===== src/rtl/core_pkg.sv =====
// Shared types for the 16-bit core's instruction fetch path.
package core_pkg;

  localparam int unsigned WordWidth = 16;

  typedef enum logic {
    FETCH,
    DRAIN
  } fetch_state_t;

  typedef struct packed {
    logic [WordWidth-1:0] Word;
    logic [WordWidth-1:0] Address;
  } fetch_entry_t;

endpackage


===== src/rtl/fetch_buffer.sv =====
// In-order FIFO of fetched words tagged with their addresses.
// Flush empties it on the next edge; a push and a pop on a full buffer are both legal.
module fetch_buffer
  import core_pkg::*;
#(
  parameter int unsigned Depth      = 2,
  parameter int unsigned CountWidth = 2
) (
  input  logic                  Clock,
  input  logic                  Reset,
  input  logic                  Push,
  input  fetch_entry_t          PushEntry,
  input  logic                  Pop,
  input  logic                  Flush,
  output fetch_entry_t          HeadEntry,
  output logic                  Empty,
  output logic [CountWidth-1:0] Count
);

  localparam int unsigned PtrWidth = (Depth > 1) ? $clog2(Depth) : 1;

  fetch_entry_t        entries [Depth];
  logic [PtrWidth-1:0] read_ptr;
  logic [PtrWidth-1:0] write_ptr;

  function automatic logic [PtrWidth-1:0] advance(input logic [PtrWidth-1:0] ptr);
    return (ptr == PtrWidth'(Depth - 1)) ? '0 : ptr + PtrWidth'(1);
  endfunction

  always_ff @(posedge Clock) begin
    if (Push) begin
      entries[write_ptr] <= PushEntry;
    end
  end

  always_ff @(posedge Clock) begin
    if (Reset || Flush) begin
      read_ptr  <= '0;
      write_ptr <= '0;
      Count     <= '0;
    end else begin
      if (Push) begin
        write_ptr <= advance(write_ptr);
      end
      if (Pop) begin
        read_ptr <= advance(read_ptr);
      end
      Count <= Count + CountWidth'(Push) - CountWidth'(Pop);
    end
  end

  always_comb begin
    HeadEntry = entries[read_ptr];
    Empty     = (Count == '0);
  end

endmodule


===== src/rtl/fetch_sequencer.sv =====
// Fetch pointer, outstanding/discard accounting and the FETCH/DRAIN redirect FSM
// feeding the decode stage through fetch_buffer.
module fetch_sequencer
  import core_pkg::*;
#(
  parameter logic [WordWidth-1:0] ResetVector  = 16'h0000,
  parameter int unsigned          BufferDepth  = 2,
  parameter int unsigned          CounterWidth = 2
) (
  input  logic                 Clock,
  input  logic                 Reset,
  output logic                 MemRequestValid,
  input  logic                 MemRequestReady,
  output logic [WordWidth-1:0] MemAddress,
  input  logic                 MemResponseValid,
  input  logic [WordWidth-1:0] MemResponseData,
  output logic                 InstructionValid,
  input  logic                 InstructionReady,
  output logic [WordWidth-1:0] Instruction,
  output logic [WordWidth-1:0] InstructionAddress,
  input  logic                 RedirectValid,
  input  logic [WordWidth-1:0] RedirectAddress,
  output logic                 Busy
);

  localparam logic [CounterWidth:0] DepthLimit = BufferDepth[CounterWidth:0];

  fetch_state_t              state;
  logic [WordWidth-1:0]      fetch_pointer;
  logic [CounterWidth-1:0]   outstanding;
  logic [CounterWidth-1:0]   discard;
  logic [CounterWidth-1:0]   outstanding_next;
  logic [CounterWidth-1:0]   discard_next;
  logic [CounterWidth-1:0]   buffer_count;
  logic [CounterWidth:0]     occupancy;
  logic                      buffer_empty;
  logic                      request_fire;
  logic                      deliver_fire;
  logic                      push;
  fetch_entry_t              push_entry;
  fetch_entry_t              head_entry;

  always_comb begin
    occupancy        = {1'b0, outstanding} + {1'b0, buffer_count};
    MemRequestValid  = !Reset && (state == FETCH) && (occupancy < DepthLimit);
    request_fire     = MemRequestValid && MemRequestReady;
    InstructionValid = !Reset && !buffer_empty;
    deliver_fire     = InstructionValid && InstructionReady;
    push             = MemResponseValid && (state == FETCH) && !RedirectValid;
    outstanding_next = outstanding + CounterWidth'(request_fire) - CounterWidth'(MemResponseValid);
    discard_next     = discard - CounterWidth'(MemResponseValid);
    // Responses return in order and FETCH only ever holds current-path requests,
    // so the oldest outstanding address is the pointer minus the outstanding count.
    push_entry.Word    = MemResponseData;
    push_entry.Address = fetch_pointer - WordWidth'(outstanding);
  end

  always_ff @(posedge Clock) begin
    if (Reset) begin
      state         <= FETCH;
      fetch_pointer <= ResetVector;
      outstanding   <= '0;
      discard       <= '0;
    end else begin
      outstanding <= outstanding_next;
      unique case (state)
        FETCH: begin
          if (RedirectValid) begin
            fetch_pointer <= RedirectAddress;
            discard       <= outstanding_next;
            state         <= (outstanding_next != '0) ? DRAIN : FETCH;
          end else if (request_fire) begin
            fetch_pointer <= fetch_pointer + WordWidth'(1);
          end
        end
        DRAIN: begin
          discard <= discard_next;
          if (RedirectValid) begin
            fetch_pointer <= RedirectAddress;
          end
          if (discard_next == '0) begin
            state <= FETCH;
          end
        end
      endcase
    end
  end

  always_comb begin
    MemAddress         = fetch_pointer;
    Busy               = !Reset && (state == DRAIN);
    Instruction        = head_entry.Word;
    InstructionAddress = head_entry.Address;
  end

  fetch_buffer #(
    .Depth      (BufferDepth),
    .CountWidth (CounterWidth)
  ) buffer (
    .Clock     (Clock),
    .Reset     (Reset),
    .Push      (push),
    .PushEntry (push_entry),
    .Pop       (deliver_fire),
    .Flush     (RedirectValid),
    .HeadEntry (head_entry),
    .Empty     (buffer_empty),
    .Count     (buffer_count)
  );

  assert property (@(posedge Clock) disable iff (Reset) MemResponseValid |-> (outstanding != '0));
  assert property (@(posedge Clock) disable iff (Reset) ({1'b0, outstanding} <= DepthLimit));

endmodule


===== config.mk =====
export PLATFORM = asap7
export DESIGN_NAME = fetch_sequencer
export DESIGN_NICKNAME = d
export VERILOG_FILES = /design/src/rtl/core_pkg.sv /design/src/rtl/fetch_buffer.sv /design/src/rtl/fetch_sequencer.sv
export SDC_FILE = /design/constraint.sdc
export NUM_CORES = 1
export LEC_CHECK = 0
export BUFFER_PORTS_ARGS = -buffer_cell BUFx4_ASAP7_75t_R
export CAP_MARGIN = 40
export CORE_UTILIZATION = 40
export CORNER = BC
export CTS_CLUSTER_DIAMETER = 30
export DETAILED_ROUTE_END_ITERATION = 8
export GPL_TIMING_DRIVEN = 0
export PLACE_DENSITY = 0.71
export SYNTH_ARGS = -nofsm -noshare
export SYNTH_HDL_FRONTEND = slang
export SYNTH_HIERARCHICAL = 1
export SYNTH_MINIMUM_KEEP_SIZE = 0
export SYNTH_SLANG_ARGS = --single-unit

===== constraint.sdc =====
# times in ps, capacitances in fF
create_clock -name Clock -period 328 [get_ports Clock]
set_input_delay 49.2 -clock Clock [delete_from_list [all_inputs] [get_ports Clock]]
set_output_delay 49.2 -clock Clock [all_outputs]
set_load 3 [all_outputs]

== Word-level counts from Yosys, hierarchy flattened ==
Memories as Yosys holds them, arrays and structs flattened. A register that Yosys moved wholly into a read port is not among the register bits.
Cells that the tools add are included.
Storage, ports and cells
  register bits after elaboration: 25
  memory bits (writable): 64
  bits of input ports: 38
  output and inout port bits: 51
  memories: 1
Memories
  buffer.entries: words 2, bits a word 32, rd ports 1, clocked after Yosys merged registers in 1, write ports 1, RTL line fetch_buffer.sv:22  | fetch_entry_t entries [Depth];
Operators by class
  $add $sub $neg: 10
  order comparisons: 1
  equal/unequal tests: 3
  mux-type cells: 16
  bitwise operators: 1
  reductions and logical operators: 16
Operators by type and width (count)
  16-bit 2-to-1 mux: 3
  16-bit case mux with 2 select lines: 1
  16-bit by 1-bit adder with 16-bit output (second input constant): 1
  16-bit by 2-bit subtractor with 16-bit output: 1
  1-bit 2-to-1 mux: 9
  1-bit logical AND: 8
  2-bit by 1-bit subtractor with 2-bit output: 3
  2-bit by 1-bit adder with 2-bit output: 2
  2-bit logical NOT: 2
  2-bit inequality test (second input constant): 2
  2-bit case mux with 2 select lines: 1
  2-bit by 2-bit adder with 3-bit output: 1
  1-bit logical NOT: 3
  3-bit by 2-bit < comparator with 1-bit output (second input constant): 1
  3-bit inequality test (second input constant): 1
  1-bit adder (second input constant): 2
  2-bit 2-to-1 mux: 1
  1-bit case mux with 2 select lines: 1
  2-bit AND reduction: 1
  2-bit nonzero test: 1
  1-bit logical OR: 1
  1-bit NOT: 1

== Logic depth before layout (Yosys ltp) ==
Gate-level depths: netlist of the first run.
  depth in word-level cells: 10
  depth in mapped cells: 10
  depth with buffers taken out: 9

== Cells and area by module ==
Netlist of the first run, hierarchy kept.
Modules (own cells, without submodules)
  fetch_buffer: times used 1, cells an instance 334, area an instance 43.478 um2, sequential area each 20.120 um2
  fetch_sequencer: times used 1, cells an instance 229, area an instance 26.273 um2, sequential area each 6.124 um2

== Worst setup path before layout of the first run ==
No wires, ideal clock.
  path type: reg-to-reg
  start point: register outstanding[0]
  end point: memory buffer/entries[1][15] (netlist name)
  library setup time: 15.0 ps
  arrival time: 269.8 ps
  required time: 313.0 ps
  slack: 43.2 ps
  stages on the path, launching flop included: 11
  buffers on the path: 1
  clock period less this slack: 284.8 ps
  cells stage by stage: DFFHQNx1 > BUFx2 > INVx1 > NAND2x1 > FAx1 > AND4x1 > AND4x1 > AND4x1 > AND5x1 > XNOR2x1 > AO21x2
RTL lines
  start: declaration: RTL line fetch_sequencer.sv:30  | logic [CounterWidth-1:0] outstanding;
  start signal: assignment: RTL line fetch_sequencer.sv:65  | outstanding <= outstanding_next;
  end: declaration: RTL line fetch_buffer.sv:22

==> results of run 1 <==
[cells in the final DEF (no fill, tap or decap), types with 9 or more instances in the layout]
cell	instances
BUFx4	95
DFFHQNx1	90
NOR2x1	76
AO21x1	74
INVx1	61
NAND2x1	46
OA21x2	37
BUFx2	22
AO21x2	20
XNOR2x2	18
OR3x1	16
AND2x2	15
AOI21x1	14
AND3x1	9
OA211x2	9
[cells by family (layout without fill, tap and decap cells)]
family / count (synthesis) / in the layout
AOI/OAI and AO/OA: 169 / 169
xor gates and xnor gates: 22 / 22
adders and majority gates: 1 / 1
buffers and inverters: 100 / 202
DFF: 90 / 90
and+or+nand+nor: 181 / 181
[through the flow]
| stage | hold WS (ps) | cell area [sq um] | instances |
|---|---|---|---|
| finish | 17.6 | 83.9 | 761 |
| global route | 14.4 | 83.9 | 761 |
| CTS | 16.5 | 83.9 | 761 |
| detailed placement | 49.0 | 81.3 | 745 |
| global placement | 48.7 | 81.3 | 745 |
| floorplan | 47.8 | 69.8 | 563 |
[power by group]
part	switching (mW)	internal, mW
Combinational	0.259	0.373
Clock	0.142	0.209
Sequential	0.0941	0.609
[worst max-delay path, stage by stage (launching register included)]
cell and delay (ps):
DFFHQNx1 35, BUFx2 22, INVx1 17, NAND2x1 11, FAx1 31, AND4x1 34, AND4x1 33, AND4x1 34
AND5x1 35, XNOR2x1 19, AO21x2 17
[path summary, 6_finish.rpt]
check                        start                     to  slack [ps]  cells after the start
min            MemResponseData[13]  buffer/entries[1][29]          18                      2
min reg2reg  buffer/entries[1][23]  buffer/entries[1][23]          49                      2
max                 outstanding[0]  buffer/entries[1][15]          31                     10
max reg2reg         outstanding[0]  buffer/entries[1][15]          31                     10
[routing by layer]
metal	vias up	share of wire	track usage
M7	-	0	0
M6	0	0	0
M5	0	0.029	0.0227
M4	44	0.099	0.0246
M3	276	0.47	0.151
M2	2631	0.40	0.168
M1	2032	-	-
[cell type report]
cell class                      instances  area [sq um]
Multi-Input combinational cell        373          36.9
Fill cell                             871          86.8
Tap cell                               96          2.80
Buffer                                 38          3.88
Timing Repair Buffer                   86          8.78
Sequential cell                        90          26.2
Inverter                               62          2.74
Clock buffer                           16          2.61
[registers in the layout, indices dropped and copies added, names as in the netlist, named ones only]
register          flops
buffer/entries       64
buffer/read_ptr       1
discard               2
buffer/Count          2
buffer/write_ptr      1
outstanding           2
state                 1
MemAddress           16
[synthesized netlist by cell type]
cell      number  share of area
OA211x2        9          0.015
XNOR2x1        1         0.0025
AO21x1        74          0.093
AOI21x1       14          0.023
NOR2x1        76          0.095
AND2x4         1         0.0021
OA21x2        37          0.054
AOI221x1       1         0.0029
AO22x1         3         0.0056
XOR2x2         3         0.0069
AND3x1         9          0.011
XNOR2x2       18          0.041
FAx1           1         0.0029
NOR2x2         1         0.0021
AOI22x1        1         0.0021
OAI21x1        4         0.0067
AO221x1        1         0.0021
AND5x1         2         0.0033
AO32x1         4         0.0067
DFFHQNx1      90           0.38
INVx3          1         0.0010
OR3x1         16          0.020
NAND2x1       46          0.058
OR2x2          3         0.0038
BUFx6f         6          0.013
OA22x2         1         0.0021
AND4x1         7          0.010
BUFx3          7         0.0088
OR4x2          1         0.0017
INVx1         61          0.038
AND2x2        15          0.019
BUFx2         22          0.023
AO21x2        20          0.029
OR4x1          4         0.0059
BUFx12f        3          0.011
==> impl_metrics.tcl, run 1 <==
set metrics [dict create \
    power_mw 1.69 \
    firstDrtPassIters 2 \
    pwr_density_cell_nw_per_um2 20100 \
    die_w_um 15.2 \
    synthAdderAreaFrac 0.00293 \
    wirelength_mm 1.40 \
    synth_comb_area_leader "compound AO/OA/AOI/OAI gates" \
    synth_compound_area_frac 0.243 \
    die-area_sq_um 231 \
    dieHeight_um 15.2 \
    wl_m2_um 565 \
    post-place-ws_ps 26.4 \
    first_iter_violations 58 \
    drc 0 \
    path_class "reg -> reg" \
    path_max_fanout 8 \
    timing.final.ws_setup_ps 30.9 \
    wire_per_inst_um 1.84 \
    worstMarginPinSlew_ps 58.7 \
    ys_seq_area_frac 0.376 \
    place_hpwl_mm 1.06 \
    clock.fmax_mhz 3370 \
    wl_m4_um 138 \
    via_per_inst 6.55 \
    synthesis.area_sq_um 69.8 \
    htree_levels 3 \
    port_buffers 86 \
    ctsHoldBuffers 0 \
    critPathRequiredTime_ps 369 \
    period_share 0.906 \
    min_period_ps 297 \
    antenna_cells 0 \
    cts-root-buf "BUFx4" \
    postRouteAntennaNets 0 \
    cts_buffers 9 \
    vias 4983 \
    area_growth_pct 20.3 \
    slew_violations 0 \
    rsz0062_at_grt "no" \
    setup-tns-final_ps 0 \
    clockBufferDepth 2 \
    hp-class "in -> reg" \
    arrival_ps 338 \
    ctsResizeCount 0 \
    cp-end-kind "flop" \
    maxCapViolations 0 \
    io_pins 89 \
    cts.sinks 90 \
    yosys.area_share.simple 0.232 \
    synth_nets 602 \
    finalWeightedCongestion 0.551 \
    gr-total-overflow 0 \
    yosys_warnings 33 \
    leakage_nw 53.0 \
    cts_tree "done" \
    fp.coreArea_sq_um 171 \
    netlist_instances 563 \
    start_util 0.408 \
    vdd_drop_max_mv 4.33 \
    worst_clock_skew_ps 2.86 \
    track_usage 0.0751 \
    cts_setup_buffers 0 \
    dr_wl_m3_um 652 \
    placementRows 48 \
    status "complete, no violations" \
    fin_util 0.492 \
    synth_xor_area_frac 0.0508 \
    grt_pass1_vias 4836 \
    yosysUniqueCellTypes 35 \
    setup_viol 0 \
    drive_gt1_frac 0.376 \
    grt_max_degree 15 \
    hold_viol 0 \
    ys_ff_latch 90 \
    nNetsFinal 699 \
    clk_latency_ps 48 \
    critPathLaunchType "flop" \
    clk_pin_slew_ps 21 \
    slew_headroom 0.817 \
    grt_pass1_wl_mm 2.25 \
    avgSynthCellArea_sq_um 0.124 \
]
Note: power is estimated with default switching activity, not from simulation.
==> run 2: changes to the inputs <==
--- a/config.mk
+++ b/config.mk
@@ -7,12 +7,12 @@
 export LEC_CHECK = 0
 export BUFFER_PORTS_ARGS = -buffer_cell BUFx4_ASAP7_75t_R
 export CAP_MARGIN = 40
-export CORE_UTILIZATION = 40
+export CORE_UTILIZATION = 55
 export CORNER = BC
 export CTS_CLUSTER_DIAMETER = 30
 export DETAILED_ROUTE_END_ITERATION = 8
 export GPL_TIMING_DRIVEN = 0
-export PLACE_DENSITY = 0.71
+export PLACE_DENSITY = 0.89
 export SYNTH_ARGS = -nofsm -noshare
 export SYNTH_HDL_FRONTEND = slang
 export SYNTH_HIERARCHICAL = 1
==> impl_metrics.tcl, run 2 (same netlist as run 1, synthesis figures left out) <==
set metrics [dict create \
    hold_viol 0 \
    place_hpwl_mm 1.01 \
    cts_buffers 9 \
    stdcell_count 747 \
    multi_input_area_sq_um 36.9 \
    htree_levels 3 \
    pwr_density_cell_nw_per_um2 19600 \
    io_pins 89 \
    cp-end-kind "flop" \
    worstMarginPinSlew_ps 56.2 \
    fp.coreArea_sq_um 124 \
    firstDrtPassIters 4 \
    path_max_fanout 8 \
    crit_chain "BUFx2, INVx1, NAND2x1, FAx1, AND4x1, AND4x1, AND4x1, AND5x1, XNOR2x1, AO21x2" \
    timing.final.ws_setup_ps 29.6 \
    path_class "reg -> reg" \
    nNetsFinal 699 \
    gr-total-overflow 0 \
    setup_viol 0 \
    hp-class "in -> reg" \
    grt_pass1_vias 4832 \
    ctsResizeCount 0 \
    area_growth_pct 19.0 \
    slew_violations 0 \
    status "complete, no violations" \
    slew_headroom 0.825 \
    vdd_drop_max_mv 9.68 \
    setup-tns-final_ps 0 \
    wirelength_mm 1.31 \
    start_util 0.561 \
    cpMaxStageDelayCell "DFFHQNx1" \
    cts_tree "done" \
    grt_max_degree 16 \
    worst_clock_skew_ps 3.53 \
    maxCapViolations 0 \
    die-area_sq_um 176 \
    track_usage 0.0940 \
    port_buffers 86 \
    cp_slowest_stage_delay_ps 36 \
    largest_reg_flops 64 \
    cts_setup_buffers 0 \
    max_flop_register "buffer/entries" \
    ctsHoldBuffers 0 \
    clk_latency_ps 49 \
    postRouteAntennaNets 0 \
    placementRows 41 \
    crit_top_cell "AND4x1" \
    antenna_cells 0 \
    critPathLaunchType "flop" \
    first_iter_violations 129 \
    whs_ps 16.7 \
    layout.cells.most_common_list "BUFx4, DFFHQNx1, NOR2x1, AO21x1, INVx1" \
    period_share 0.910 \
    grt_pass1_wl_mm 2.19 \
    drc 0 \
    die_w_um 13.3 \
    wire_per_inst_um 1.76 \
    cts.sinks 90 \
    dieHeight_um 13.3 \
    via_per_inst 6.63 \
    clockBufferDepth 2 \
    leakage_nw 52.4 \
    fillers 608 \
    cp.buffers_inverters 2 \
    arrival_ps 340 \
    critPathTopFamily "simple AND/OR/NAND/NOR gates" \
    rsz0062_at_grt "no" \
    dp_cells 731 \
    min_period_ps 298 \
    finalWeightedCongestion 0.537 \
    clk_pin_slew_ps 21 \
    post-place-ws_ps 28.1 \
    final_common_cell "BUFx4" \
    power_mw 1.63 \
    clock.fmax_mhz 3350 \
    vias 4950 \
    critPathRequiredTime_ps 370 \
    drive_gt1_frac 0.376 \
    layout.area.seq_sq_um 26.2 \
    cts-root-buf "BUFx4" \
]
run 2: where the power goes:
group	internal, mW	leakage, nW	total (mW)	switching [mW]
combinational	0.373	36.7	0.631	0.258
sequential	0.608	14.0	0.703	0.0946
clock	0.142	1.72	0.292	0.150
total	1.12	52.4	1.63	0.503
run 2: metal layers:
| layer | GRT usage | routed length (um) |
|---|---|---|
| M2 | 0.216 | 494 |
| M3 | 0.183 | 629 |
| M4 | 0.0362 | 157 |
| M5 | 0.0261 | 34 |
| M6 | 0 | 0 |
| M7 | 0 | 0 |
run 2: area by class of cell:
type / instances / share of cell area
clock buffer: 12 / 0.0206
buffer: 38 / 0.0467
timing repair buffer: 86 / 0.106
tap: 82 / 0.0288
inverter: 62 / 0.0330
clock inverter: 4 / 0.00422
sequential: 90 / 0.316
multi-input combinational: 373 / 0.445
run 2: worst reg2reg max path: cells and delay by family (launching register included):
family | cells | stage delay (ps)
buffers and inverters | 2 | 41
AO/OA/AOI/OAI | 1 | 17
AND/OR/NAND/NOR | 5 | 148
adder cells (fa/ha/maj) | 1 | 29
XOR/XNOR | 1 | 19
flip-flops | 1 | 36
run 2: path summary, 6_finish.rpt:
| check | from | slack [ps] | depth (start not counted) | endpoint |
|---|---|---|---|---|
| min | MemResponseData[9] | 17 | 2 | buffer/entries[1][25] |
| max reg2reg | outstanding[0] | 30 | 10 | buffer/entries[1][15] |
| min reg2reg | buffer/entries[1][26] | 50 | 2 | buffer/entries[1][26] |
| max | outstanding[0] | 30 | 10 | buffer/entries[1][15] |
run 2: stage by stage:
stage	area [sq um]	util
2_1_floorplan	69.8	-
6_report	83.0	0.667
5_1_grt	83.0	0.667
3_5_place_dp	80.9	0.651
3_3_place_gp	80.9	0.651
4_1_cts	83.0	0.667
==> run 3: changes to the inputs <==
--- a/config.mk
+++ b/config.mk
@@ -9,12 +9,11 @@
 export CAP_MARGIN = 40
 export CORE_UTILIZATION = 55
 export CORNER = BC
+export CTS_BUF_LIST = BUFx8_ASAP7_75t_R
 export CTS_CLUSTER_DIAMETER = 30
 export DETAILED_ROUTE_END_ITERATION = 8
 export GPL_TIMING_DRIVEN = 0
 export PLACE_DENSITY = 0.89
 export SYNTH_ARGS = -nofsm -noshare
 export SYNTH_HDL_FRONTEND = slang
-export SYNTH_HIERARCHICAL = 1
-export SYNTH_MINIMUM_KEEP_SIZE = 0
 export SYNTH_SLANG_ARGS = --single-unit
==> impl_metrics.tcl, run 3 <==
set metrics [dict create \
    area_growth_pct 20.1 \
    largest_reg_flops 64 \
    slew_violations 0 \
    vias 5156 \
    ys_seq_area_frac 0.379 \
    ctsHoldBuffers 0 \
    setup-tns-final_ps 0 \
    synth_area_leaders "DFFHQNx1, AO21x1, OA21x2" \
    use_m4 0.0317 \
    clk_pin_slew_ps 15 \
    wirelength_mm 1.40 \
    vdd_drop_max_mv 11.2 \
    die-area_sq_um 175 \
    period_share 0.771 \
    hp-class "in -> reg" \
    ff2ff_path_depth 9 \
    min_period_ps 253 \
    synth_nets 605 \
    intPower_mw 1.09 \
    pwr-share-comb 0.393 \
    synthesis.area_sq_um 69.3 \
    cts-root-buf "BUFx8" \
    nNetsFinal 703 \
    setup_viol 0 \
    path_max_fanout 9 \
    crit_start "outstanding[0]" \
    yosysMostFrequentCell "DFFHQNx1" \
    hp-start "MemResponseData[2]" \
    arrival_ps 287 \
    cp-endpoint "buffer.entries[1][13]" \
    first_iter_violations 81 \
    gr-total-overflow 0 \
    via_per_inst 6.87 \
    clockBufferDepth 2 \
    synth_top_cell_by_area "DFFHQNx1" \
    ys_ff_latch 90 \
    use_m2 0.223 \
    wire_per_inst_um 1.87 \
    clk_latency_ps 42 \
    avgSynthCellArea_sq_um 0.122 \
    critPathLaunchType "flop" \
    worst_clock_skew_ps 2.82 \
    io_pins 89 \
    layout.cells.most_common_list "DFFHQNx1, BUFx4, AO21x1, INVx1, OA21x2" \
    synthFlopType "DFFHQNx1" \
    cts.sinks 90 \
    grt_pass1_wl_mm 2.29 \
    timing.final.ws_setup_ps 75.2 \
    slew_headroom 0.812 \
    r2r_end "buffer.entries[1][13]" \
    grt_max_degree 18 \
    yosys_warnings 1 \
    pwr_density_cell_nw_per_um2 19100 \
    port_buffers 87 \
    firstDrtPassIters 4 \
    hold_viol 0 \
    critPathRequiredTime_ps 363 \
    drive_gt1_frac 0.414 \
    status "complete, no violations" \
    leakage_nw 53.7 \
    worstMarginPinSlew_ps 60.2 \
    grt_busiest_layer "M2" \
    die_w_um 13.2 \
    post-place-ws_ps 75.3 \
    cts_tree "done" \
    clock.fmax_mhz 3960 \
    place_hpwl_mm 1.06 \
    dieHeight_um 13.2 \
    maxCapViolations 0 \
    grt_pass1_vias 4844 \
    yosys-top-cells-count "DFFHQNx1, AO21x1, INVx1, OA21x2, NAND2x1" \
    drc 0 \
    cts_buffers 9 \
    p_switching_uw 503 \
    reg2reg_from "outstanding[0]" \
    placementRows 41 \
    grt_use_m3 0.204 \
    p_clk_frac 0.195 \
    yosysUniqueCellTypes 32 \
    netlist.area_leader.share 0.379 \
    reg2reg_slack_ps 75 \
    htree_levels 3 \
    finalWeightedCongestion 0.555 \
    cp-end-kind "flop" \
    ctsResizeCount 0 \
    antenna_cells 0 \
    path_class "reg -> reg" \
    postRouteAntennaNets 0 \
    netlist_instances 566 \
    fillers 623 \
    cts_setup_buffers 0 \
    final_common_cell "DFFHQNx1" \
    fp.coreArea_sq_um 124 \
    rsz0062_at_grt "no" \
    track_usage 0.0988 \
    ys_async_sr_fraction 0 \
    max_flop_register "buffer.entries" \
    p_sw_frac 0.316 \
    start_util 0.560 \
    pwr-share-seq 0.412 \
]
run 3: worst max-delay path, stage by stage (launching register included):
cell	delay, ps
DFFHQNx1	35
BUFx2	25
INVx1	13
AND2x2	18
FAx1	18
INVx1	19
AND5x1	45
AND5x1	34
XNOR2x2	23
AO21x1	14
run 3: cell families after synthesis:
group | after synthesis | synth area share
DFF | 90 | 0.379
buffers and inverters | 103 | 0.0852
adders and majority gates | 1 | 0.00294
and+or+nand+nor | 184 | 0.241
xor gates and xnor gates | 22 | 0.0509
AOI/OAI and AO/OA | 166 | 0.242
run 3: per-layer routing:
metal | wire, um | vias to the layer above
M6 | 0 | 0
M1 | - | 2068
M3 | 691 | 339
M4 | 152 | 41
M5 | 35 | 0
M2 | 524 | 2708
M7 | 0 | -
run 3: through the flow:
stage / power (mW) / cell area [sq um] / utilization / instances / hold WS, ps
2_1_floorplan: 1.14 / 69.3 / - / 566 / 43.6
3_3_place_gp: 1.28 / 80.6 / 0.651 / 735 / 44.8
3_5_place_dp: 1.29 / 80.6 / 0.651 / 735 / 44.9
4_1_cts: 1.60 / 83.3 / 0.673 / 751 / 25.4
5_1_grt: 1.64 / 83.3 / 0.673 / 751 / 24.1
6_report: 1.59 / 83.3 / 0.673 / 751 / 25.6
run 3: worst min path at each step:
stage                     slack, ps  depth (start not counted)                    end
final                            26                          2  buffer.entries[0][18]
after global routing             24                          2  buffer.entries[0][21]
after CTS                        25                          2  buffer.entries[0][30]
after detailed placement         45                          2  buffer.entries[1][23]
after global placement           45                          2  buffer.entries[1][29]
after floorplan                  44                          1        buffer.Count[1]
run 3: area by class of cell:
class | instances | area, sq um | area share
Buffer | 42 | 3.22 | 0.0387
Tap cell | 82 | 2.39 | 0.0287
Clock buffer | 9 | 1.57 | 0.0189
Inverter | 61 | 2.68 | 0.0322
Sequential cell | 90 | 26.2 | 0.315
Multi-Input combinational cell | 373 | 37.2 | 0.446
Clock inverter | 7 | 1.11 | 0.0133
Timing Repair Buffer | 87 | 8.88 | 0.107
run 3: power groups by stage:
stage / registers [mW] / logic [mW] / clock network, mW
final: 0.655 / 0.625 / 0.311
after global routing: 0.660 / 0.649 / 0.327
after CTS: 0.656 / 0.626 / 0.313
after detailed placement: 0.670 / 0.624 / 0
after global placement: 0.668 / 0.615 / 0
after floorplan: 0.664 / 0.474 / 0
